`config.mk`:
```
export PLATFORM = ihp-sg13g2
export DESIGN_NAME = inst_fetch
export DESIGN_NICKNAME = d
export VERILOG_FILES = /design/src/rtl/inst_fetch.sv
export SDC_FILE = /design/constraint.sdc
export NUM_CORES = 1
export LEC_CHECK = 0
export ABC_AREA = 1
export BUFFER_PORTS_ARGS = -buffer_cell sg13g2_buf_4
export CAP_MARGIN = 30
export CORE_MARGIN = 20
export CORE_UTILIZATION = 30
export CTS_CLUSTER_DIAMETER = 100
export DETAILED_ROUTE_END_ITERATION = 8
export SYNTH_ARGS = -nofsm -noshare
export SYNTH_HDL_FRONTEND = slang
export SYNTH_SLANG_ARGS = --single-unit
```
`constraint.sdc`:
```
create_clock -name clock -period 1.07 [get_ports clock]
set_clock_uncertainty 0.15 [all_clocks]
set_input_delay 0.1605 -clock clock [delete_from_list [all_inputs] [get_ports clock]]
set_output_delay 0.1605 -clock clock [all_outputs]
set_load 0.05 [all_outputs]
```
`src/rtl/inst_fetch.sv`:
```
`default_nettype none
// ============================================================================
// inst_fetch : fetch sequencer (PC, 2-entry return stack, 1-entry hold buffer)
// Option     : `define INST_FETCH_PREFETCH_EN for back-to-back requests (no GAP)
// Revision   : 1.0
// ============================================================================
module inst_fetch #(
  parameter int                  PC_WIDTH     = 9,
  parameter int                  INST_WIDTH   = 12,
  parameter logic [PC_WIDTH-1:0] RESET_VECTOR = 9'h1FF
) (
  input  logic                  clock,
  input  logic                  reset_n,
  input  logic                  stall,
  input  logic                  branch,
  input  logic                  call,
  input  logic                  ret,
  input  logic [PC_WIDTH-1:0]   branch_target,
  output logic [PC_WIDTH-1:0]   mem_addr,
  output logic                  mem_rd,
  input  logic                  mem_ready,
  input  logic [INST_WIDTH-1:0] mem_data,
  output logic [INST_WIDTH-1:0] inst_out,
  output logic                  inst_valid,
  output logic                  skip_out,
  output logic [PC_WIDTH-1:0]   pc,
  output logic                  stack_err
);

  localparam logic [1:0] ST_IDLE  = 2'd0;
  localparam logic [1:0] ST_REQ   = 2'd1;
  localparam logic [1:0] ST_FLUSH = 2'd2;
  localparam logic [1:0] ST_GAP   = 2'd3;

  logic [1:0]            state_q, state_d;
  logic [PC_WIDTH-1:0]   pc_q, pc_d;
  logic [PC_WIDTH-1:0]   mem_addr_q, mem_addr_d;
  logic                  mem_rd_q, mem_rd_d;
  logic [INST_WIDTH-1:0] buf_q, buf_d;
  logic                  buf_full_q, buf_full_d;
  logic                  skip_q, skip_d;
  logic [PC_WIDTH-1:0]   stack0_q, stack0_d;
  logic [PC_WIDTH-1:0]   stack1_q, stack1_d;
  logic [1:0]            depth_q, depth_d;
  logic                  err_q, err_d;

  logic                  redirect;
  logic                  mem_rd_o;
  logic                  accept;
  logic                  deliver;
  logic [PC_WIDTH-1:0]   pc_inc;

`ifdef INST_FETCH_PREFETCH_EN
  // A stalled, still-full hold buffer cannot take another word, so withdraw the request.
  assign mem_rd_o = mem_rd_q & ~(buf_full_q & stall);
`else
  assign mem_rd_o = mem_rd_q;
`endif

  assign redirect = ~stall & (ret | call | branch);
  assign accept   = mem_rd_o & mem_ready;
  assign deliver  = buf_full_q & ~stall & ~redirect;
  assign pc_inc   = pc_q + {{(PC_WIDTH-1){1'b0}}, 1'b1};

  always_comb begin
    state_d    = state_q;
    pc_d       = pc_q;
    mem_addr_d = mem_addr_q;
    mem_rd_d   = mem_rd_q;
    buf_d      = buf_q;
    buf_full_d = buf_full_q;
    skip_d     = redirect;
    stack0_d   = stack0_q;
    stack1_d   = stack1_q;
    depth_d    = depth_q;
    err_d      = err_q;

    if (redirect) begin
      buf_full_d = 1'b0;
      if (ret) begin
        pc_d     = stack0_q;
        stack0_d = stack1_q;
        if (depth_q == 2'd0) err_d = 1'b1;
        else                 depth_d = depth_q - 2'd1;
      end else if (call) begin
        pc_d     = branch_target;
        stack0_d = pc_q;
        stack1_d = stack0_q;
        if (depth_q == 2'd2) err_d = 1'b1;
        else                 depth_d = depth_q + 2'd1;
      end else begin
        pc_d = branch_target;
      end
    end else if (deliver) begin
      buf_full_d = 1'b0;
    end

    case (state_q)
      ST_IDLE, ST_GAP: begin
        if (!stall) begin
          state_d    = ST_REQ;
          mem_rd_d   = 1'b1;
          mem_addr_d = pc_d;
        end
      end
      ST_REQ: begin
        if (accept) begin
          // A redirect landing on the completing cycle drops the word and restarts at once.
          if (redirect) begin
            mem_addr_d = pc_d;
          end else begin
            buf_d      = mem_data;
            buf_full_d = 1'b1;
            pc_d       = pc_inc;
`ifdef INST_FETCH_PREFETCH_EN
            if (stall) begin
              state_d  = ST_IDLE;
              mem_rd_d = 1'b0;
            end else begin
              mem_addr_d = pc_d;
            end
`else
            state_d  = ST_GAP;
            mem_rd_d = 1'b0;
`endif
          end
        end else if (redirect) begin
          state_d = ST_FLUSH;
        end
      end
      ST_FLUSH: begin
        if (accept) begin
          if (stall) begin
            state_d  = ST_IDLE;
            mem_rd_d = 1'b0;
          end else begin
            state_d    = ST_REQ;
            mem_addr_d = pc_d;
          end
        end
      end
      default: state_d = ST_IDLE;
    endcase
  end

  always_ff @(posedge clock) begin
    if (!reset_n) begin
      state_q    <= ST_IDLE;
      pc_q       <= RESET_VECTOR;
      mem_addr_q <= '0;
      mem_rd_q   <= 1'b0;
      buf_q      <= '0;
      buf_full_q <= 1'b0;
      skip_q     <= 1'b0;
      stack0_q   <= '0;
      stack1_q   <= '0;
      depth_q    <= 2'd0;
      err_q      <= 1'b0;
    end else begin
      state_q    <= state_d;
      pc_q       <= pc_d;
      mem_addr_q <= mem_addr_d;
      mem_rd_q   <= mem_rd_d;
      buf_q      <= buf_d;
      buf_full_q <= buf_full_d;
      skip_q     <= skip_d;
      stack0_q   <= stack0_d;
      stack1_q   <= stack1_d;
      depth_q    <= depth_d;
      err_q      <= err_d;
    end
  end

  assign mem_addr   = mem_addr_q;
  assign mem_rd     = mem_rd_o;
  assign inst_out   = buf_q;
  assign inst_valid = deliver;
  assign skip_out   = skip_q;
  assign pc         = pc_q;
  assign stack_err  = err_q;

endmodule
`default_nettype wire

```
Yosys cells after proc, flatten, opt, wreduce, memory -nomap -nowiden

Index checks and enable logic that the tools add are counted.

Add/subtract/negate cells: 3
Equality and inequality tests: 15
Muxes and demuxes: 38
Bitwise logic cells: 9
Reduce and logical (&&, ||, !) cells: 13

Operators with widths:

| cell                | count |
|---|---|
| $mux 9              | 11 |
| $pmux 9 s3          | 1 |
| $mux 2              | 9 |
| $ne 2x2->1 const B  | 8 |
| $mux 1              | 15 |
| $reduce_and 4->1    | 3 |
| $add 9x1->9 const B | 1 |
| $reduce_and 3->1    | 3 |
| $eq 2x2->1 const B  | 3 |
| $ne 3x3->1 const B  | 2 |
| $pmux 2 s3          | 1 |
| $reduce_and 5->1    | 1 |
| $and 1x1->1         | 4 |
| $logic_not 2->1     | 2 |
| $reduce_bool 2->1   | 2 |
| $not 1->1           | 3 |
| $pmux 1 s3          | 1 |
| $add 2x1->2 const B | 1 |
| $eq 2x1->1 const B  | 1 |
| $ne 2x1->1 const B  | 1 |
| $or 1x1->1          | 2 |
| $reduce_and 2->1    | 1 |
| $reduce_or 2->1     | 1 |
| $sub 2x1->2 const B | 1 |

Register bits after elaboration: 56
Input port bits: 28
Output and inout port bits: 34
Word-level logic and storage cells: 89

Depth between registers and ports, before layout

Gate-level depths: netlist of run 1.

Depth after elaboration: 10
Mapped depth: 10
Mapped depth without buffers: 9

Least setup slack after synthesis of run 1

No wires, ideal clock.

Kind: register -> register
Start point: register mem_rd_q, in the netlist mem_rd
End point: register pc_q[8], in the netlist pc[8]
Library setup time: 0.117 ns
Arrival time: 0.999 ns
Data required time: 0.803 ns
Setup slack: -0.196 ns
Stages on the path, launching flop included: 9
Path buffers: 0
Clock period less this slack: 1.266 ns
Cell sequence: dfrbpq_1 > nand2_1 > nor2_2 > inv_2 > nor2_2 > nand2_1 > nor3_1 > nor2b_1 > nand2_1

Word-level cells in the longest chain between the ends: 3

Ends and longest elaborated chain:

| item                   | line | text |
|---|---|---|
| from (decl)            | 38   | `logic mem_rd_q, mem_rd_d;` |
| from (signal assigned) | 163  | `mem_rd_q <= mem_rd_d;` |
| $and 1x1->1            | 61   | `assign accept = mem_rd_o & mem_ready;` |
| $mux 9                 | 107  | `if (accept) begin` |
| $mux 9                 | 98   | `case (state_q)` |
| to (signal assigned)   | 161  | `pc_q <= pc_d;` |
| to (decl)              | 36   | `logic [PC_WIDTH-1:0] pc_q, pc_d;` |

Every way passes these cells.
A chain may end at the register's enable or synchronous reset.

Worst setup path in the final report of run 1

Start point: register state_q[1]
End point: register pc_q[5], in the netlist pc[5]

Word-level cells in the longest chain between the ends: 2

Ends and longest elaborated chain:

| item                   | line | text |
|---|---|---|
| from (decl)            | 35   | `logic [1:0] state_q, state_d;` |
| from (signal assigned) | 160  | `state_q <= state_d;` |
| $eq 2x1->1             | 98   |  |
| $mux 9                 | 98   |  |

Every way passes these cells.

==> metrics.md, run 1 <==
| Metric | Value |
|---|---|
| Simple-Gate Fraction of Synth Area | `between 10% and 20%` |
| PD cells | `682.9 nW/um^2` |
| Worst Path Arrival | `about 1.2 ns` |
| Layout Nets | `597` |
| Final routed DRC violation total | `0` |
| Fin. max-slew vios | `0` |
| Later-pin clock latency in the skew report | `0.24 ns` |
| Top cells by area, synth | `dfrbpq_1 52%, a21oi_1 10%, o21ai_1 8.2%, nand2_1 4.8%, inv_1 4.3%` |
| Metal3 Usage GRT | `8.359%` |
| Post-Syn Area | `around 5300 um^2` |
| GR Util Metal4 | `less than 1%` |
| Wire per inst | `20.80 um` |
| GR Util Metal2 | `13.46%` |
| Crit. End Element | `flip-flop` |
| Final hold slack | `between 0.04 and 0.05 ns` |
| Average cell area after synthesis | `14.93 um^2` |
| Die X | `172.9 um` |
| Worst path required time | `around 1.0 ns` |
| Final Worst Setup Slack | `-0.1221 ns` |
| Max-fanout violation count | `0` |
| Initial antenna violation count | `0` |
| Synth top cells by count | `59 x a21oi_1, 56 x dfrbpq_1, 48 x o21ai_1` |
| # clock sinks | `between 50 and 60` |
| DRT antenna net count | `0` |
| Die area | `29900 um^2` |
| Top Usage Layer GRT | `Metal2` |
| Total power | `~5400 uW` |
| H-tree levels | `3` |
| CP Launch Type | `flip-flop` |
| Top_reg_cell synth | `dfrbpq_1` |
| Fmax | `838.8 MHz` |
| Core area | `17030 um^2` |
| XOR/XNOR Fraction of Synth Area | `0.5478%` |
| Die Height | `about 170 um` |
| Final GP Congestion | `0.5223` |
| Worst-Margin Slew | `0.1914 ns` |
| Clock Pin Slew Worst Setup and Hold Paths | `around 0.05 ns` |
| R2R Path Start | `state_q[1]` |
| Via count | `roughly 2800` |
| Critical Path End | `pc[5]` |
| Total grt overflow | `0` |
| Root Driver | `buf_4` |
| Syn. warnings | `1` |
| FP Rows | `34` |
| Mapped Cells | `355` |
| Starting Density | `31.13%` |
| Maximum fanout along the worst path | `7` |
| DR vias/cell | `4.911` |
| Status | `complete, but fails checks` |
| DR pass1 iterations | `4` |
| Max cap viols | `0` |
| Reg2reg setup slack | `-0.12 ns` |
| Post-synthesis mux area share | `1.027%` |
| Largest family of logic cells by synthesized area | `simple AND/OR/NAND/NOR gates` |
| Final instance count without filler cells | `572` |
| TritonCTS buffer count | `9` |
| Sequential-to-total area share from yosys stat | `51.76%` |
| Clock Tree Buf Depth | `2` |
| Largest net degree at the start of global routing | `9` |
| Post-synth top area share | `51.76%` |
| IO Port Bufs | `between 60 and 70` |
| Tcrit/Tclk final | `111.4%` |
| Crit path launch | `state_q[1]` |
| Final WL | `11900 um` |
| Failing checks | `negative setup slack` |
| Worst rel slew slack | `92.37%` |
| Register bit total from synthesis | `56` |
| Yosys cell types | `24` |
| LEAKAGE | `0.6175 uW` |
| Min Clock Period, post-route | `1.192 ns` |
| Drt first-iter violations | `105` |
| RSZ-0062 raised after global routing | `yes` |
| Area leader, netlist | `dfrbpq_1` |
| Worst hold path type | `in2reg` |
| Compound-cell area share of the yosys netlist | `18.32%` |
| Post-Layout Inst Area | `7949 um^2` |
| Area grow syn2layout | `49.98%` |
| Post-DP HPWL | `9449 um` |
| Fillers | `1043` |
| Placed insts | `~530` |
| Final setup fails | `29` |
| Worst vdd ir | `13540 uV` |
| First-pass GRT wire length | `18470 um` |
| CTS tree | `built` |
| Placed Area | `7169 um^2` |
| Overall Global Routing Usage | `roughly 5.3%` |
| Tap cells | `0` |
| Io pins | `62` |
| Hold Violations, Final | `0` |
| R2R depth | `9` |
| Inserted Diodes | `0` |
| Vias in the first global route | `a little under 3000` |
| Fin util | `approximately 47%` |
| Most numerous cell in the Yosys netlist | `a21oi_1` |
| RR Endpoint | `pc[5]` |
| CP Class | `reg2reg` |
| Fraction of layout cells with a size suffix above 1 | `26.75%` |
==> worst min path at each step <==
stage,from,end,slack (ns),cells after the start
floorplan,mem_data[0],inst_out[0],0.11,2
global placement,stack1_q[3],stack1_q[3],0.13,2
detailed placement,stack1_q[3],stack1_q[3],0.13,2
CTS,stall,buf_full_q,0.03,4
global route,stall,buf_full_q,0.02,4
finish,stall,buf_full_q,0.05,4
==> metal layers <==
| metal | routed length, um | vias to the layer above |
|---|---|---|
| Metal3 | 4983 | 34 |
| Metal5 | 0 | - |
| Metal1 | - | 1590 |
| Metal4 | 160 | 0 |
| Metal2 | 6751 | 1185 |
==> cell families (layout without fill, tap and decap cells) <==
| kind of cell | after synthesis | count (layout) |
|---|---|---|
| compound gates | 107 | 107 |
| xor+xnor | 2 | 2 |
| buf+inv | 65 | 227 |
| flops | 56 | 56 |
| mux | 3 | 3 |
| other cells | 1 | 56 |
| simple gates | 121 | 121 |
==> cell type report <==
cell class	instances	area [um^2]	area share (%)
Clock buffer	14	166.9	2.100
Inverter	45	263.1	3.310
Multi-Input combinational cell	233	2204	27.73
Sequential cell	56	2758	34.70
Tie cell	56	406.4	5.113
Timing Repair Buffer	168	2150	27.05
==> through the flow <==
step                TNS [ns]  worst slack [ns]
CTS                  -0.8736          -0.06408
finish                -1.660           -0.1221
global placement      -2.734           -0.1193
global route          -4.166           -0.1985
detailed placement    -3.260           -0.1336
floorplan            -0.7207          -0.04876
==> worst max-delay path, cell delays in order (launching register included) <==
cell and delay, ns:
dfrbpq_2 0.21, inv_2 0.04, nand2_2 0.08, nor2_2 0.09, inv_2 0.04, nor2_2 0.09
buf_8 0.13, buf_8 0.08, nand3_1 0.09, nand4_1 0.07
==> power by group <==
group,switching (uW),internal (uW),total (uW)
Sequential,94.2,3070,3170
Combinational,787,654,1440
Clock,456,363,820
Total,1340,4090,5430
==> state kept, by name (all words and copies together), names as in the netlist <==
name	cells
buf_full_q	1
mem_addr	9
stack1_q	9
stack0_q	9
mem_rd	1
state_q	2
inst_out	12
stack_err	1
depth_q	2
pc	9
skip_out	1
==> cell usage in the layout, fill, tap and decap left out <==
cell type,synthesis,final
nand4_1,4,4
nor2b_2,0,1
nor3_2,1,4
nand2_1,35,23
inv_1,42,39
inv_4,1,2
nor2_2,3,8
nor2b_1,10,9
nand2_2,2,14
buf_2,6,16
buf_16,0,3
o21ai_1,48,48
buf_4,0,72
dlygate4sd3_1,0,13
inv_2,2,4
a21oi_1,59,52
nand3_1,20,20
dfrbpq_1,56,48
a21oi_2,0,7
mux2_1,3,3
buf_1,10,65
dfrbpq_2,0,8
buf_8,4,13
and3_1,1,1
nor2_1,27,22
nand2b_2,0,1
tiehi,1,56
nand3b_1,2,2
nor3_1,7,4
xnor2_1,2,2
nand2b_1,9,8
==> what timing repair did <==
| action | CTS | global route |
|---|---|---|
| endpoints found under the setup margin | 30 | 39 |
| endpoints found under the hold margin | 14 | 0 |
| pin swaps | 5 | 12 |
| hold buffers | 13 | 0 |
| resized for setup | 22 | 27 |
| setup buffers | 7 | 8 |
No activity file was read; power rests on OpenSTA's default activity.
==> run 2: changes to the inputs <==
CORE_UTILIZATION = 50   (was 30)
PLACE_DENSITY = 0.78   (was default)
==> run 2 against run 1 <==
Effect of this change: the run still ends with negative setup slack unresolved; wire length up 1.5%; via count up 3.7%; die area down 32%; final cell count down 1.6%; utilization up 32 points; total power up 0.36%; setup slack better by 0.058 ns; critical path depth unchanged; count of clock-buffer cells in the layout up 2; critical path type unchanged; critical endpoint is now inst_out[0]; largest power group unchanged; highest routed layer unchanged.
==> metrics.md, run 2 (synthesis gave the netlist of run 1 again) <==
| Metric | Value |
|---|---|
| Final routed DRC violation total | `0` |
| Io pins | `62` |
| Metal2 Wirelength | `6982 um` |
| Tap cells | `0` |
| DR vias/cell | `5.176` |
| DR pass1 iterations | `4` |
| Combinational power share | `26.5%` |
| Total grt overflow | `0` |
| Part of the power in registers | `58.3%` |
| Placed insts | `526` |
| Max-fanout violation count | `0` |
| Multi-input gate area | `around 2200 um^2` |
| Clock share of power | `about 15%` |
| First-pass GRT wire length | `18860 um` |
| Wire per inst | `21.45 um` |
| Fin. max-slew vios | `0` |
| Clock Tree Buf Depth | `2` |
| # clock sinks | `56` |
| Failing checks | `negative setup slack` |
| Tcrit/Tclk final | `106.0%` |
| Clock Pin Slew Worst Setup and Hold Paths | `roughly 0.05 ns` |
| Vias in the first global route | `roughly 3000` |
| DRT antenna net count | `0` |
| H-tree levels | `3` |
| Crit. End Element | `flip-flop` |
| Later-pin clock latency in the skew report | `0.23 ns` |
| Final Worst Setup Slack | `-0.06425 ns` |
| Pre-CTS WS | `-0.1048 ns` |
| CP Class | `reg2reg` |
| LEAKAGE | `about 0.21 uW` |
| Die Height | `143.0 um` |
| Core area | `between 10000 and 15000 um^2` |
| R2R depth | `9` |
| Inserted Diodes | `0` |
| HP Start | `stall` |
| TritonCTS buffer count | `9` |
| R2R Path Start | `state_q[1]` |
| Initial antenna violation count | `0` |
| Routed wl Metal3 | `4603 um` |
| Area grow syn2layout | `49.02%` |
| Worst rel slew slack | `90.90%` |
| Metal4 wire length | `a little under 500 um` |
| Largest net degree at the start of global routing | `9` |
| Post-DP HPWL | `9003 um` |
| RR Endpoint | `inst_out[0]` |
| Final hold slack | `around 0.046 ns` |
| Min-Delay Path Depth | `4` |
| Starting Density | `~52%` |
| Final GP Congestion | `0.4777` |
| Worst hold path type | `in2reg` |
| Final instance count without filler cells | `about 560` |
| CP Launch Type | `flip-flop` |
| Psw | `about 1300 uW` |
| Status | `complete, but fails checks` |
| PD cells | `689.8 nW/um^2` |
| FP Rows | `26` |
| Die area | `approximately 20000 um^2` |
| Leading cell type in the layout, fill and taps excluded | `buf_4` |
| Pint | `4106 uW` |
| RSZ-0062 raised after global routing | `yes` |
| Drt first-iter violations | `129` |
| Die X | `143.0 um` |
| Worst vdd ir | `approximately 6700 uV` |
| FF/Latch Area | `2758 um^2` |
| Worst path required time | `1.03 ns` |
| Layout Nets | `586` |
| Root Driver | `buf_4` |
| Reg2reg setup slack | `-0.06 ns` |
| Max cap viols | `0` |
| Worst Path Arrival | `about 1.1 ns` |
| Largest register FFs | `12` |
| Maximum fanout along the worst path | `8` |
| Fmax | `roughly 900 MHz` |
| Hold Path End | `buf_full_q` |
| Overall Global Routing Usage | `8.252%` |
| IO Port Bufs | `61` |
| Fillers | `between 400 and 500` |
| Most frequent cells in the layout | `72 x buf_4, 60 x buf_1, 56 x tiehi, 52 x a21oi_1` |
| Final setup fails | `31` |
| Final WL | `12080 um` |
| Fraction of layout cells with a size suffix above 1 | `roughly 27%` |
| Min Clock Period, post-route | `1.134 ns` |
| Worst-Margin Slew | `~0.23 ns` |
| Switching part of the total | `24.63%` |
| Hold Violations, Final | `0` |
| CTS tree | `built` |
| Via count | `2914` |
-- run 2: cell count changes in the layout (fill, tap and decap cells not counted), moves of 2 or more --
| cell | before | now |
|---|---|---|
| buf_2 | 16 | 10 |
| buf_1 | 65 | 60 |
| buf_8 | 13 | 16 |
| nor3_1 | 4 | 2 |
| nor3_2 | 4 | 6 |
-- run 2: worst max-delay path by stage --
stage          startpoint          end  slack (ns)
3_5_place_dp         call  mem_addr[5]       -0.10
3_3_place_gp          ret        pc[5]       -0.08
4_1_cts        state_q[1]  mem_addr[4]       -0.06
6_report       state_q[1]  inst_out[0]       -0.06
5_1_grt        state_q[1]  inst_out[8]       -0.13
2_1_floorplan      mem_rd        pc[8]       -0.05
-- run 2: critical path: stages, from the launching register on --
cell and delay, ns:
dfrbpq_2 0.21, inv_2 0.03, nand2_2 0.08, nor2_2 0.08, inv_2 0.04, nor2_2 0.08, buf_8 0.11, buf_16 0.08
o21ai_1 0.07, a21oi_1 0.08
-- run 2: layout make-up --
type | instances | area share (%)
Tie cell | 56 | 5.146
Sequential cell | 56 | 34.92
Multi-Input combinational cell | 233 | 28.10
Clock buffer | 16 | 2.297
Inverter | 45 | 3.331
Timing Repair Buffer | 157 | 26.21
-- run 2: routing by layer --
metal | global-route usage (%) | share of wire, % | vias up
Metal1 | - | - | 1568
Metal2 | 23.18 | 58 | 1273
Metal3 | 11.27 | 38 | 73
Metal4 | 0.04631 | 4.1 | 0
Metal5 | 0 | 0 | -
-- run 2: per-stage QoR --
stage	TNS [ns]	util, %	area, um^2	power [uW]
finish	-1.169	78.24	7898	5448
CTS	-0.6277	77.64	7838	5420
global placement	-1.987	70.42	7109	4368
detailed placement	-2.844	70.42	7109	4409
global route	-2.791	78.24	7898	5682
floorplan	-0.7207	-	5728	3896
-- run 2: timing repair --
item | CTS | global route
gates resized for setup | 40 | 16
hold endpoints to repair | 14 | 0
setup buffers | 11 | 2
pin swaps | 13 | 15
endpoints found under the setup margin | 31 | 35
hold buffers | 13 | 0
-- run 2: power by group through the flow --
| stage | sequential, uW | clock, uW | combinational, uW |
|---|---|---|---|
| 2_1_floorplan | 3400 | 0 | 495 |
| 3_3_place_gp | 3200 | 0 | 1170 |
| 3_5_place_dp | 3210 | 0 | 1200 |
| 4_1_cts | 3180 | 850 | 1390 |
| 5_1_grt | 3190 | 932 | 1560 |
| 6_report | 3180 | 828 | 1440 |
==> run 3: changes to the inputs <==
CELL_PAD_IN_SITES_DETAIL_PLACEMENT = 0   (was default)
CELL_PAD_IN_SITES_GLOBAL_PLACEMENT = 1   (was default)
CORE_UTILIZATION = 39   (was 50)
PLACE_DENSITY = default   (was 0.78)
PLACE_DENSITY_LB_ADDON = 0.1   (was default)
==> run 3 against run 2 <==
Effect of this change: the run still ends with negative setup slack unresolved; setup slack got worse by 0.040 ns; critical path type unchanged; count of clock-buffer cells in the layout did not move; first-iteration DRC count rose by 5.4%; sequential share of layout area rose by 0.29 points; critical endpoint is now pc[2]; total power fell by 1.3%.
==> metrics.md, run 3 (synthesis gave the netlist of run 1 again) <==
| Metric | Value |
|---|---|
| Post-DP HPWL | `9129 um` |
| Maximum fanout along the worst path | `4` |
| RSZ-0062 raised after global routing | `yes` |
| Starting Density | `40.23%` |
| Leading cell type in the layout, fill and taps excluded | `buf_4` |
| Wire per inst | `20.30 um` |
| Die Height | `~160 um` |
| Fin. max-slew vios | `0` |
| Die area | `24520 um^2` |
| Total power | `5378 uW` |
| DRT antenna net count | `0` |
| Overall Global Routing Usage | `6.694%` |
| Final WL | `11570 um` |
| IO Port Bufs | `61` |
| Die X | `156.6 um` |
| Worst-Margin Slew | `0.1854 ns` |
| PD cells | `686.6 nW/um^2` |
| Final setup TNS | `-2.351 ns` |
| Fraction of layout cells with a size suffix above 1 | `a little under a quarter` |
| Final routed DRC violation total | `0` |
| Most frequent cells in the layout | `73 x buf_4, 62 x buf_1, 58 x a21oi_1, 56 x tiehi` |
| CTS tree | `built` |
| Crit. End Element | `flip-flop` |
| Clock Tree Buf Depth | `2` |
| First-pass GRT wire length | `~19000 um` |
| Tcrit/Tclk final | `109.7%` |
| DR vias/cell | `between 4 and 5` |
| Fillers | `between 700 and 800` |
| Largest register FFs | `12` |
| Fmax | `851.7 MHz` |
| Worst hold path type | `in2reg` |
| Vias in the first global route | `approximately 3000` |
| Layout Nets | `593` |
| Worst Path Arrival | `1.14 ns` |
| Final setup fails | `32` |
| Area grow syn2layout | `47.79%` |
| R2R Path Start | `state_q[1]` |
| Placed insts | `roughly 530` |
| Final Worst Setup Slack | `-0.1042 ns` |
| Total grt overflow | `0` |
| Largest net degree at the start of global routing | `9` |
| Inserted Diodes | `0` |
| FP Rows | `30` |
| Failing checks | `negative setup slack` |
| DR pass1 iterations | `4` |
| Clock Pin Slew Worst Setup and Hold Paths | `0.05 ns` |
| Hold Violations, Final | `0` |
| Worst path required time | `1.04 ns` |
| Multi-input gate area | `2112 um^2` |
| LEAKAGE | `0.3828 uW` |
| Worst rel slew slack | `92.61%` |
| Final GP Congestion | `between 0.5 and 0.6` |
| HP Start | `branch_target[2]` |
| Core area | `roughly 13000 um^2` |
| # clock sinks | `56` |
| Root Driver | `buf_4` |
| Initial antenna violation count | `0` |
| CP Class | `reg2reg` |
| Final instance count without filler cells | `570` |
| Max-fanout violation count | `0` |
| Tap cells | `0` |
| Drt first-iter violations | `136` |
| TritonCTS buffer count | `9` |
| Min Clock Period, post-route | `1.174 ns` |
| Via count | `2812` |
| Crit path launch | `state_q[1]` |
| Status | `complete, but fails checks` |
| FF/Latch Area | `2758 um^2` |
| Worst vdd ir | `~9700 uV` |
| CP Launch Type | `flip-flop` |
| Later-pin clock latency in the skew report | `0.24 ns` |
| Max cap viols | `0` |
| Io pins | `62` |
| H-tree levels | `3` |
[run 3: path summary, 6_finish.rpt]
check                end  slack, ns  depth (start not counted)
max                pc[2]      -0.10                          9
min reg2reg  stack1_q[7]       0.14                          2
min                pc[2]       0.09                          5
max reg2reg        pc[2]      -0.10                          9
[run 3: stage by stage]
| step | hold WS, ns | instance area [um^2] | worst slack, ns | utilization (%) |
|---|---|---|---|---|
| after floorplan | 0.1100 | 5728 | -0.04876 | - |
| after global placement | 0.1285 | 7190 | -0.1273 | 54.59 |
| after detailed placement | 0.1317 | 7190 | -0.1432 | 54.59 |
| after CTS | 0.07311 | 7767 | -0.08396 | 58.97 |
| after global routing | 0.08419 | 7833 | -0.1804 | 59.46 |
| final | 0.09027 | 7833 | -0.1042 | 59.46 |
[run 3: report_power, final]
group,internal (uW),switching (uW)
logic,626,741
registers,3070,88.0
clock network,384,466
total,4080,1290
[run 3: layout make-up]
| type | count | area share (%) |
|---|---|---|
| Clock buffer | 16 | 2.316 |
| Inverter | 45 | 3.336 |
| Multi-Input combinational cell | 233 | 26.96 |
| Sequential cell | 56 | 35.21 |
| Tie cell | 56 | 5.189 |
| Timing Repair Buffer | 164 | 26.99 |
[run 3: worst max-delay path, stage by stage (launching register included)]
cell      delay, ns
dfrbpq_2       0.20
inv_2          0.03
nand2_2        0.06
buf_2          0.09
nor2_2         0.07
buf_2          0.12
nand2b_1       0.10
xnor2_1        0.11
a21oi_1        0.08
nand2_1        0.06
[run 3: timing repair]
| item | CTS | global route |
|---|---|---|
| pin swaps | 3 | 4 |
| endpoints found under the setup margin | 33 | 39 |
| endpoints found under the hold margin | 14 | 0 |
| setup buffers | 4 | 4 |
| resized for setup | 17 | 8 |
| hold buffers | 14 | 0 |
[run 3: metal layers]
metal	global-route usage [%]	wire, um	vias up
Metal5	0	0	-
Metal4	0	142	0
Metal3	9.615	4676	39
Metal2	18.21	6751	1186
Metal1	-	-	1587
